[src/rtl/stream_demux2.sv]
// Registered 1-to-2 valid/ready stream demultiplexer: each beat is steered to channel a
// (in_sel_i=1) or b (in_sel_i=0) through its own one-entry slice, with delivered-beat counters.
module stream_demux2 #(
    parameter int DATA_W = 8,
    parameter int CNT_W  = 8
) (
    input  logic              clk,
    input  logic              reset,
    input  logic              in_valid_i,
    input  logic [DATA_W-1:0] in_data_i,
    input  logic              in_sel_i,
    output logic              in_ready_o,
    output logic              a_valid_o,
    output logic [DATA_W-1:0] a_data_o,
    input  logic              a_ready_i,
    output logic              b_valid_o,
    output logic [DATA_W-1:0] b_data_o,
    input  logic              b_ready_i,
    output logic [CNT_W-1:0]  a_count_o,
    output logic [CNT_W-1:0]  b_count_o
);

    logic              aValid_q, aValid_d;
    logic              bValid_q, bValid_d;
    logic [DATA_W-1:0] aData_q, aData_d;
    logic [DATA_W-1:0] bData_q, bData_d;
    logic [CNT_W-1:0]  aCount_q, aCount_d;
    logic [CNT_W-1:0]  bCount_q, bCount_d;
    logic              freeA, freeB;
    logic              acceptA, acceptB;
    logic              handshakeA, handshakeB;

    // Ready depends only on the destination slot, never on in_valid_i.
    always_comb begin
        freeA      = !aValid_q || a_ready_i;
        freeB      = !bValid_q || b_ready_i;
        in_ready_o = !reset && (in_sel_i ? freeA : freeB);
        acceptA    = in_valid_i && in_ready_o && in_sel_i;
        acceptB    = in_valid_i && in_ready_o && !in_sel_i;
        handshakeA = aValid_q && a_ready_i;
        handshakeB = bValid_q && b_ready_i;
    end

    always_comb begin
        aValid_d = aValid_q;
        aData_d  = aData_q;
        bValid_d = bValid_q;
        bData_d  = bData_q;
        aCount_d = aCount_q + {{(CNT_W-1){1'b0}}, handshakeA};
        bCount_d = bCount_q + {{(CNT_W-1){1'b0}}, handshakeB};

        if (acceptA) begin
            aValid_d = 1'b1;
            aData_d  = in_data_i;
        end else if (a_ready_i) begin
            aValid_d = 1'b0;
        end

        if (acceptB) begin
            bValid_d = 1'b1;
            bData_d  = in_data_i;
        end else if (b_ready_i) begin
            bValid_d = 1'b0;
        end
    end

    always_ff @(posedge clk) begin
        if (reset) begin
            aValid_q <= 1'b0;
            bValid_q <= 1'b0;
            aData_q  <= '0;
            bData_q  <= '0;
            aCount_q <= '0;
            bCount_q <= '0;
        end else begin
            aValid_q <= aValid_d;
            bValid_q <= bValid_d;
            aData_q  <= aData_d;
            bData_q  <= bData_d;
            aCount_q <= aCount_d;
            bCount_q <= bCount_d;
        end
    end

    assign a_valid_o = aValid_q;
    assign a_data_o  = aData_q;
    assign b_valid_o = bValid_q;
    assign b_data_o  = bData_q;
    assign a_count_o = aCount_q;
    assign b_count_o = bCount_q;

endmodule

[config.mk]
export PLATFORM = asap7
export DESIGN_NAME = stream_demux2
export DESIGN_NICKNAME = d
export VERILOG_FILES = /design/src/rtl/stream_demux2.sv
export SDC_FILE = /design/constraint.sdc
export NUM_CORES = 1
export LEC_CHECK = 0
export BUFFER_PORTS_ARGS = -buffer_cell BUFx2_ASAP7_75t_R
export CAP_MARGIN = 20
export CORE_AREA = 0.8 0.8 8.2 8.4
export CORNER = WC
export CTS_CLUSTER_SIZE = 25
export DETAILED_ROUTE_END_ITERATION = 6
export DIE_AREA = 0 0 9 9.2
export PLACE_DENSITY = 0.75
export SYNTH_ARGS = -nofsm -noshare
export SYNTH_HDL_FRONTEND = slang
export SYNTH_SLANG_ARGS = --single-unit
[constraint.sdc]
# times in ps, capacitances in fF
create_clock -name clk -period 494 [get_ports clk]
set_input_delay 74.1 -clock clk [delete_from_list [all_inputs] [get_ports clk]]
set_output_delay 74.1 -clock clk [all_outputs]
set_load 1 [all_outputs]
# Yosys cells after proc, flatten, opt, wreduce, memory -nomap -nowiden
# Cells that the tools add are included.
op_classes:
  reduce_logical: 14
  shifts: 0
  n_mux: 5
  eq_ne: 0
  mul: 0
  bitwise: 0
  n_lt_le_gt_ge: 0
  n_div: 0
  add_sub_neg: 2
ops:
  columns: ["operator", "n"]
  rows:
  - ["8-bit by 1-bit adder with 8-bit output", 2]
  - ["1-bit logical AND", 6]
  - ["1-bit two-way mux", 5]
  - ["1-bit logical NOT", 4]
  - ["2-bit nonzero test", 2]
  - ["1-bit logical OR", 2]
totals:
  output_inout_bits: 35
  wordCells: 27
  romBits: 0
  register_bits: 34
  mem_bits_rw: 0
  n_memories: 0
  input_bits: 14
  latchBits: 0

# Longest topological paths before layout
# Gate-level depths: netlist of the first run.
logic_depth:
  word_depth: 7
  ltp_mapped: 7

# Worst setup path after synthesis of the first run
# OpenSTA, ideal clock, no wires.
synth_timing:
  path_kind: "register to register"
  start: "reg bValid_q (netlist: b_valid_o)"
  end: "reg bData_q[6] (netlist: b_data_o[6])"
  stages_incl_launch_ff: 8
  setup_slack_ps: 127.2
  setup_ps: 26.8
  period_less_slack_ps: 366.8
  required_time_ps: 467.2
  t_arrival_ps: 340.0
  cell_sequence: "DFFHQNx1 NOR2x1 OR4x1 BUFx6f BUFx12f NAND2x1 OA211x2 BUFx6f"
synth_between:
  elab_chain_len: 6
synth_rtl:
  columns: ["item", "line", "rtl"]
  rows:
  - ["start, declared", "24", "logic bValid_q, bValid_d;"]
  - ["start signal, assigned", "77", "bValid_q <= bValid_d;"]
  - ["1-bit logical NOT", "36", "freeB = !bValid_q || b_ready_i;"]
  - ["1-bit logical OR", "36", null]
  - ["1-bit two-way mux", "37", "in_ready_o = !reset && (in_sel_i ? freeA : freeB);"]
  - ["1-bit logical AND", "37", null]
  - ["1-bit logical AND (2 in a row)", "39", "acceptB = in_valid_i && in_ready_o && !in_sel_i;"]
  - ["end signal, assigned", "79", "bData_q <= bData_d;"]
  - ["end, declared", "26", "logic [DATA_W-1:0] bData_q, bData_d;"]
# Every way passes these cells.
# A chain may end at the register's enable or synchronous reset.

# Worst setup path after layout of the first run
layout_timing:
  start: "reg bValid_q (netlist: b_valid_o)"
  end: "out in_ready_o"
layout_between:
  elab_chain_len: 4
layout_rtl:
  columns: ["item", "line", "rtl"]
  rows:
  - ["1-bit logical NOT", "36", null]
  - ["1-bit logical OR", "36", null]
  - ["1-bit two-way mux", "37", null]
  - ["1-bit logical AND", "37", null]
  - ["end, declared", "12", "output logic in_ready_o,"]
# Every way passes these cells.

==> results of run 1 <==
## final timing paths
path,start,end,slack (ps),cells past startpoint
max,b_valid_o$_SDFFE_PP0P_,in_ready_o,75,3
min,reset,b_valid_o$_SDFFE_PP0P_,9,2
max reg2reg,b_valid_o$_SDFFE_PP0P_,b_data_o[7]$_SDFFE_PP0P_,99,4
min reg2reg,a_count_o[7]$_SDFF_PP0_,a_count_o[7]$_SDFF_PP0_,103,2
## critical path, stage by stage (launching register included)
cell	delay, ps
DFFHQNx1	120
OR2x4	66
OA211x2	50
BUFx2	32
## cell type report
class / count / area (µm²)
Sequential cell: 34 / 9.91
Timing Repair Buffer: 50 / 3.65
Tap cell: 56 / 1.63
Clock buffer: 8 / 0.758
Multi-Input combinational cell: 94 / 9.39
Inverter: 39 / 1.71
Fill cell: 323 / 28.5
## synthesized netlist by cell type, drive strengths merged
cell type,instances,area share
AOI21,1,0.0049
OAI21,4,0.020
AND2,4,0.015
OR3,8,0.029
AO21,2,0.0073
OA211,17,0.083
NOR2,2,0.0073
OA21,1,0.0043
OR2,6,0.023
INV,39,0.071
OR4,7,0.031
NAND2,23,0.084
AND3,13,0.048
OR5,2,0.010
BUF,24,0.12
DFFHQN,34,0.42
XNOR2,4,0.027
## sequential cells by signal, indices dropped and copies added, names as in the netlist
name,count
a_count_o,8
a_data_o,8
b_count_o,8
b_data_o,8
a_valid_o,1
b_valid_o,1
## power by group
group | total, µW | internal [µW] | switching, µW
clock | 39.7 | 19.1 | 20.6
combinational | 12.0 | 6.27 | 5.48
sequential | 67.7 | 66.2 | 1.43
## layer usage
metal,vias up,part of all wire,global-route usage
M7,-,0,0
M6,0,0,0
M5,0,0.068,0.0350
M4,29,0.090,0.0317
M3,96,0.43,0.102
M2,763,0.41,0.127
M1,658,-,-
## per-stage QoR
step / hold slack [ps] / instances / worst slack (ps) / power [µW]
4_1_cts: 5.17 / 281 / 70.8 / 121
3_3_place_gp: 98.3 / 273 / 112 / 82.5
5_1_grt: 4.76 / 281 / 60.7 / 123
2_1_floorplan: 65.4 / 191 / 127 / 81.8
3_5_place_dp: 97.9 / 273 / 104 / 82.6
6_report: 9.49 / 281 / 75.0 / 119
## kinds of logic after synthesis
| family | count (synthesis) | share of synthesized area |
|---|---|---|
| xor gates and xnor gates | 4 | 0.0269 |
| and+or+nand+nor | 65 | 0.247 |
| buffers and inverters | 63 | 0.191 |
| DFF | 34 | 0.415 |
| AOI/OAI and AO/OA | 25 | 0.119 |
==> impl_metrics.ini, run 1 <==
[clocking]
hold_buffers = 0
clkSinkCount = 34
clk_path_buf_depth = 2
cts_resized = 0
clockRootBuffer = BUFx2
clkTransAtPathRegs_ps = 48
clock_latency_ps = 75
numCtsBuffers = 5
htreeDepth = 2
postCtsSetupRepairBufs = 0
cts_tree = built

[route]
totalWireLength_um = 367
drt-pass1-iter-count = 3
wl_m4_um = 33
drc = 0
ant_nets = 0
drt-m2-wl_um = 150
wl_m3_um = 157
vias_per_cell = 5.50
drt-wirelength-per-cell_um = 1.31
vias = 1546
drt_iter0_drc = 4

[synthesis]
synth_warnings = 1
ys_seq_elements = 34
synth.avg_cell_area_um2 = 0.125
synthesis.instances = 191
synth.net_count = 205
ys_seq_area_frac = 0.415
syn_area_um2 = 23.9
synth_cell_types = 23

[die]
fp.dieH_um = 9.20
num_io_pins = 49
coreArea_um2 = 55.5
die_w_um = 9
die-area_um2 = 82.8
rows = 28
initial_core_util = 0.430

[critical_path]
crit_type = reg -> out
worstPathMaxFanout = 8
cp.arrival_ps = 345
crit_path_start_kind = flop
worstPathRequired_ps = 420
crit_path_end_kind = output pin

[global_route]
grt_pass1_wl_um = 630
grt_max_degree = 21
track_usage = 0.0595
gr-total-overflow = 0
grt_pass1_vias = 1525

[place]
place_congestion = 0.519
post_dp_cell_area_um2 = 26.3
post-dp-hpwl_um = 278
io_buffers = 48

[final_layout]
final_common_cell = BUFx2
fin_area_um2 = 27.0
layout_common_cells = BUFx2, INVx1, DFFHQNx1
drive_gt1_frac = 0.409
fin_util = 0.487
syn2layout_area_growth_pct = 13.3
num_antenna_cells = 0
fin_nets = 238

[flow_run]
drv_cap = 0

[timing]
tightest_slew_ps = 213
period_share = 0.848
hold_violations = 0
setup_total_negative_slack_ps = 0
fmax_mhz = 2390
drv_slew = 0
setup_viol = 0
slew_headroom = 0.334
fin_skew_ps = 5.37
rsz0062_at_grt = no
period_needed_ps = 419

[worst_hold_path]
min_path_type = in -> reg

[pwr]
pwr_density_cell_nw_per_um2 = 4410
vdd_drop_max_mv = 1.07
p_leak_uw = 0.360

[outcome]
status = finished clean
(Power assumes the default switching activity.)
==> run 2, diff against run 1 <==
Settings changed: ABC_AREA set to 1.
Clock period 494 ps to 390 ps, I/O delays scaled along.
==> run 2 against run 1 <==
  * Synthesized cell count decreased by 1.0%
  * Cell area increased by 12%
  * Synthesized area increased by 2.0%
  * Power increased by 37%
  * Routed wire length increased by 9.5%
  * Via count increased by 7.2%
  * Combinational power increased by 39%
  * Global-route usage increased by 0.51 points
  * Final cell count increased by 7.1%
  * Count of clock-buffer cells in the layout decreased by 1
  * Critical path type unchanged
  * Critical endpoint unchanged
  * Largest cell class is now multi-input combinational cells
  * Largest power group unchanged
==> impl_metrics.ini, run 2 <==
[worst_hold_path]
min_path_type = in -> reg

[global_route]
gr-total-overflow = 0
track_usage = 0.0646
grt_pass1_vias = 1647
grt_max_degree = 21
grt_pass1_wl_um = 692

[clocking]
clk_path_buf_depth = 2
cts_resized = 0
numCtsBuffers = 5
postCtsSetupRepairBufs = 0
hold_buffers = 0
clockRootBuffer = BUFx2
clock_latency_ps = 78
htreeDepth = 2
clkSinkCount = 34
cts_tree = built
clkTransAtPathRegs_ps = 56

[timing]
slew_headroom = 0.441
period_share = 0.956
period_needed_ps = 373
rsz0062_at_grt = no
fmax_mhz = 2680
tightest_slew_ps = 179
hold_violations = 0
drv_slew = 0
setup_viol = 0
fin_skew_ps = 9.42
setup_total_negative_slack_ps = 0

[die]
die_w_um = 9
initial_core_util = 0.439
die-area_um2 = 82.8
rows = 28
num_io_pins = 49
coreArea_um2 = 55.5
fp.dieH_um = 9.20

[critical_path]
crit_path_start_kind = flop
critPathBufInv = 1
crit_type = reg -> out
timing.critical_path.slowest_stage_cell = DFFHQNx1
cp_cell_sequence = NOR2x2 > AOI21x1 > AND2x2 > BUFx2
crit_path_end_kind = output pin
rrSetupSlack_ps = 47
worstPathMaxFanout = 3
cp_slowest_stage_delay_ps = 101
cp.arrival_ps = 314
cp_top_family = flip-flops
worstPathRequired_ps = 332

[pwr]
p_comb_frac = 0.102
pwr_density_cell_nw_per_um2 = 5410
p_switching_uw = 39.9
p_seq_frac = 0.518
swShare = 0.244
vdd_drop_max_mv = 1.92
p_int_uw = 123
p_leak_uw = 0.372
p_clk_frac = 0.379

[final_layout]
num_antenna_cells = 0
fin_util = 0.544
ff_latch_area_um2 = 9.91
syn2layout_area_growth_pct = 24.0
drive_gt1_frac = 0.314
final_common_cell = BUFx2
multiInputGateArea_um2 = 11.8
num-fill-cells = 313
fin_nets = 258
layout_common_cells = BUFx2, INVx1, DFFHQNx1

[synthesis]
synth_common_cells = INVx1, DFFHQNx1, NOR2x1
synth.net_count = 203
synthArstFlopShare = 0
ys_seq_elements = 34
synth_warnings = 1
syn_area_um2 = 24.3
synth.largest_area_cell = DFFHQNx1
ys_seq_area_frac = 0.407
yosysMostFrequentCell = INVx1
synth_top_area_share = 0.407
synth_cell_types = 24
synthTopCellsByArea = DFFHQNx1, NOR2x1, INVx1, AOI21x1, NAND2x1
synth.avg_cell_area_um2 = 0.129
ys.flop_type = DFFHQNx1
synthesis.instances = 189

[route]
vias_per_cell = 5.50
drt-pass1-iter-count = 2
drt-wirelength-per-cell_um = 1.34
drt_iter0_drc = 18
totalWireLength_um = 402
vias = 1657
ant_nets = 0
drc = 0

[place]
io_buffers = 48
place_congestion = 0.530
post-dp-hpwl_um = 314

[flow_run]
drv_cap = 0

[outcome]
status = finished clean
## run 2: changes by cell type in the layout (fill, tap and decap cells not counted), sizes merged, moves of 6 or more
cell	previous run	this run
OR2	6	0
AOI21	1	13
NOR2	2	27
AOI211	0	8
OR4	7	1
OAI21	4	11
OR3	8	0
OA211	17	0
## run 2: per-layer routing
| metal | track usage | up-vias | wire [µm] |
|---|---|---|---|
| M1 | - | 695 | - |
| M2 | 0.145 | 851 | 160 |
| M3 | 0.110 | 87 | 172 |
| M4 | 0.0439 | 24 | 52 |
| M5 | 0.0223 | 0 | 17 |
| M6 | 0 | 0 | 0 |
| M7 | 0 | - | 0 |
## run 2: area by class of cell
| cell class | instances | share of cell area |
|---|---|---|
| sequential | 34 | 0.329 |
| clock buffer | 7 | 0.0290 |
| multi-input combinational | 107 | 0.391 |
| clock inverter | 1 | 0.00242 |
| timing repair buffer | 54 | 0.133 |
| tap | 56 | 0.0541 |
| inverter | 42 | 0.0618 |
## run 2: worst paths after layout
path                            start                        to  cells past startpoint
max            a_valid_o$_SDFFE_PP0P_                in_ready_o                      4
min                      in_data_i[5]  a_data_o[5]$_SDFFE_PP0P_                      3
max reg2reg    a_valid_o$_SDFFE_PP0P_   a_count_o[5]$_SDFF_PP0_                      5
min reg2reg  a_data_o[5]$_SDFFE_PP0P_  a_data_o[5]$_SDFFE_PP0P_                      1
## run 2: logic make-up (layout without fill, tap and decap cells)
| kind of cell | count (synthesis) | count (layout) | share of synthesized area |
|---|---|---|---|
| compound gates | 44 | 44 | 0.219 |
| buf+inv | 48 | 104 | 0.108 |
| xor+xnor | 2 | 2 | 0.0132 |
| flops | 34 | 34 | 0.407 |
| simple gates | 61 | 61 | 0.253 |
## run 2: tightest hold or removal path: stages
cell and delay (ps):
BUFx2 26, NOR2x1 17, AOI211x1 14
## run 2: power groups by stage
stage | Clock [µW] | Combinational [µW] | Sequential (µW)
floorplan | 0 | 11.0 | 88.0
global placement | 0 | 16.6 | 88.1
detailed placement | 0 | 16.7 | 88.1
CTS | 62.8 | 16.8 | 84.6
global route | 64.8 | 17.8 | 84.7
finish | 61.9 | 16.7 | 84.5
## run 2: per-stage QoR
stage	total power (µW)	hold WS (ps)	cells	setup slack, ps	cell area, µm²
2_1_floorplan	98.9	70.6	189	69.3	24.3
3_3_place_gp	105	86.1	292	58.1	29.2
3_5_place_dp	105	84.7	292	54.0	29.2
4_1_cts	164	8.04	300	2.42	30.1
5_1_grt	167	5.94	301	5.91	30.2
6_report	163	10.3	301	17.1	30.2
==> run 3, diff against run 2 <==
Settings changed: CORE_AREA 0.8 0.8 8.2 8.4 to 0.8 0.8 7.9 8.8, DIE_AREA 0 0 9 9.2 to 0 0 8.7 9.6.
==> run 3 against run 2 <==
  * Global-route usage fell by 0.16 points
  * Critical path depth unchanged
  * Core utilization shrank 0.24 points
  * Flip-flop and latch count unchanged
  * Count of clock-buffer cells in the layout up 1
  * Power down 7.0%
  * Via count down 1.6%
  * Critical path type unchanged
==> impl_metrics.ini, run 3 (same netlist as run 2, synthesis figures left out) <==
[die]
die_w_um = 8.70
coreArea_um2 = 55.4
num_io_pins = 49
rows = 29
initial_core_util = 0.440
die-area_um2 = 83.5
fp.dieH_um = 9.60

[clocking]
clkSinkCount = 34
clkTransAtPathRegs_ps = 49
cts_resized = 0
htreeDepth = 2
clock_latency_ps = 77
clk_path_buf_depth = 2
cts_tree = built
numCtsBuffers = 5
clockRootBuffer = BUFx2

[timing]
period_share = 0.944
fmax_mhz = 2720
drv_slew = 0
slew_headroom = 0.507
period_needed_ps = 368
hold_violations = 0
setup_viol = 0
rsz0062_at_grt = no
setup_total_negative_slack_ps = 0
tightest_slew_ps = 158
fin_skew_ps = 8.59
whs_ps = 11.8
setup_ws_ps = 21.8

[critical_path]
rrSetupSlack_ps = 57
crit_path_end_kind = output pin
r2r_cells = 6
worstPathMaxFanout = 3
r2r-start = a_valid_o$_SDFFE_PP0P_
crit_type = reg -> out
worstPathRequired_ps = 332
r2r_end = a_count_o[6]$_SDFF_PP0_
cp.arrival_ps = 310
crit_path_start_kind = flop

[pwr]
p_leak_uw = 0.365
pwr_density_cell_nw_per_um2 = 5060
total_power_uw = 152
vdd_drop_max_mv = 1.55

[flow_run]
drv_cap = 0

[route]
drt-wirelength-per-cell_um = 1.28
drc = 0
vias_per_cell = 5.38
drt-m2-wl_um = 150
vias = 1631
ant_nets = 0
wl_m4_um = 42
totalWireLength_um = 389
drt_iter0_drc = 17
wl_m3_um = 180
drt-pass1-iter-count = 2

[final_layout]
num_antenna_cells = 0
layout_common_cells = BUFx2, INVx1, DFFHQNx1
fin_area_um2 = 30.0
final_common_cell = BUFx2
num-fill-cells = 308
syn2layout_area_growth_pct = 23.1
drive_gt1_frac = 0.314
fin_nets = 258

[worst_hold_path]
holdPathStages = 3
hold_path_end = a_data_o[2]$_SDFFE_PP0P_
hp-start = in_data_i[2]
min_path_type = in -> reg

[place]
place_ws_ps = 49.0
post_dp_cell_area_um2 = 29.1
place_congestion = 0.532
io_buffers = 48
post-dp-hpwl_um = 310

[global_route]
gr-total-overflow = 0
grt_pass1_wl_um = 672
grt_max_degree = 20
grt_pass1_vias = 1615
track_usage = 0.0631

[outcome]
status = finished clean
==> run 3: cell types whose count changed in the layout (fill, tap and decap cells not counted), sizes merged <==
cell  previous run  this run
BUF             61        62
INV             43        42
==> run 3: where the power goes <==
part / switching (µW) / internal [µW] / leakage [µW] / total [µW]
sequential: 1.09 / 83.4 / 0.0873 / 84.5
clock: 26.5 / 24.2 / 0.0118 / 50.7
combinational: 9.91 / 6.31 / 0.266 / 16.5
==> run 3: metrics by stage <==
step	instances	utilization
finish	303	0.541
detailed placement	294	0.526
global route	303	0.541
floorplan	189	-
CTS	302	0.540
global placement	294	0.526
==> run 3: routing by layer <==
metal	global-route usage	up-vias	share of wire
M7	0	-	0
M6	0	0	0
M5	0.0316	0	0.039
M4	0.0319	25	0.11
M3	0.115	77	0.46
M2	0.133	834	0.39
M1	-	695	-
==> run 3: final cells by class <==
cell class                      count  area [µm²]  area share
Tap cell                           58        1.69      0.0564
Clock buffer                        8       0.758      0.0253
Inverter                           42        1.87      0.0623
Timing Repair Buffer               54        3.94       0.131
Multi-Input combinational cell    107        11.8       0.394
Sequential cell                    34        9.91       0.331
==> run 3: worst max path at each step <==
stage,startpoint,endpoint
after floorplan,a_valid_o$_SDFFE_PP0P_,b_valid_o$_SDFFE_PP0P_
after global placement,in_sel_i,a_data_o[7]$_SDFFE_PP0P_
after detailed placement,in_sel_i,a_data_o[6]$_SDFFE_PP0P_
after CTS,a_valid_o$_SDFFE_PP0P_,in_ready_o
after global routing,a_valid_o$_SDFFE_PP0P_,in_ready_o
final,a_valid_o$_SDFFE_PP0P_,in_ready_o
==> run 3: worst max-delay path, cell delays in order, from the launching register on <==
cell      delay [ps]
DFFHQNx1         100
NOR2x2            29
AOI21x1           36
AND2x2            41
BUFx2             27
==> run 3: timing repair <==
| item | 4_1_cts | 5_1_grt |
|---|---|---|
| hold buffers | 0 | 0 |
| endpoints found under the setup margin | 0 | 1 |
| setup buffers | 0 | 1 |
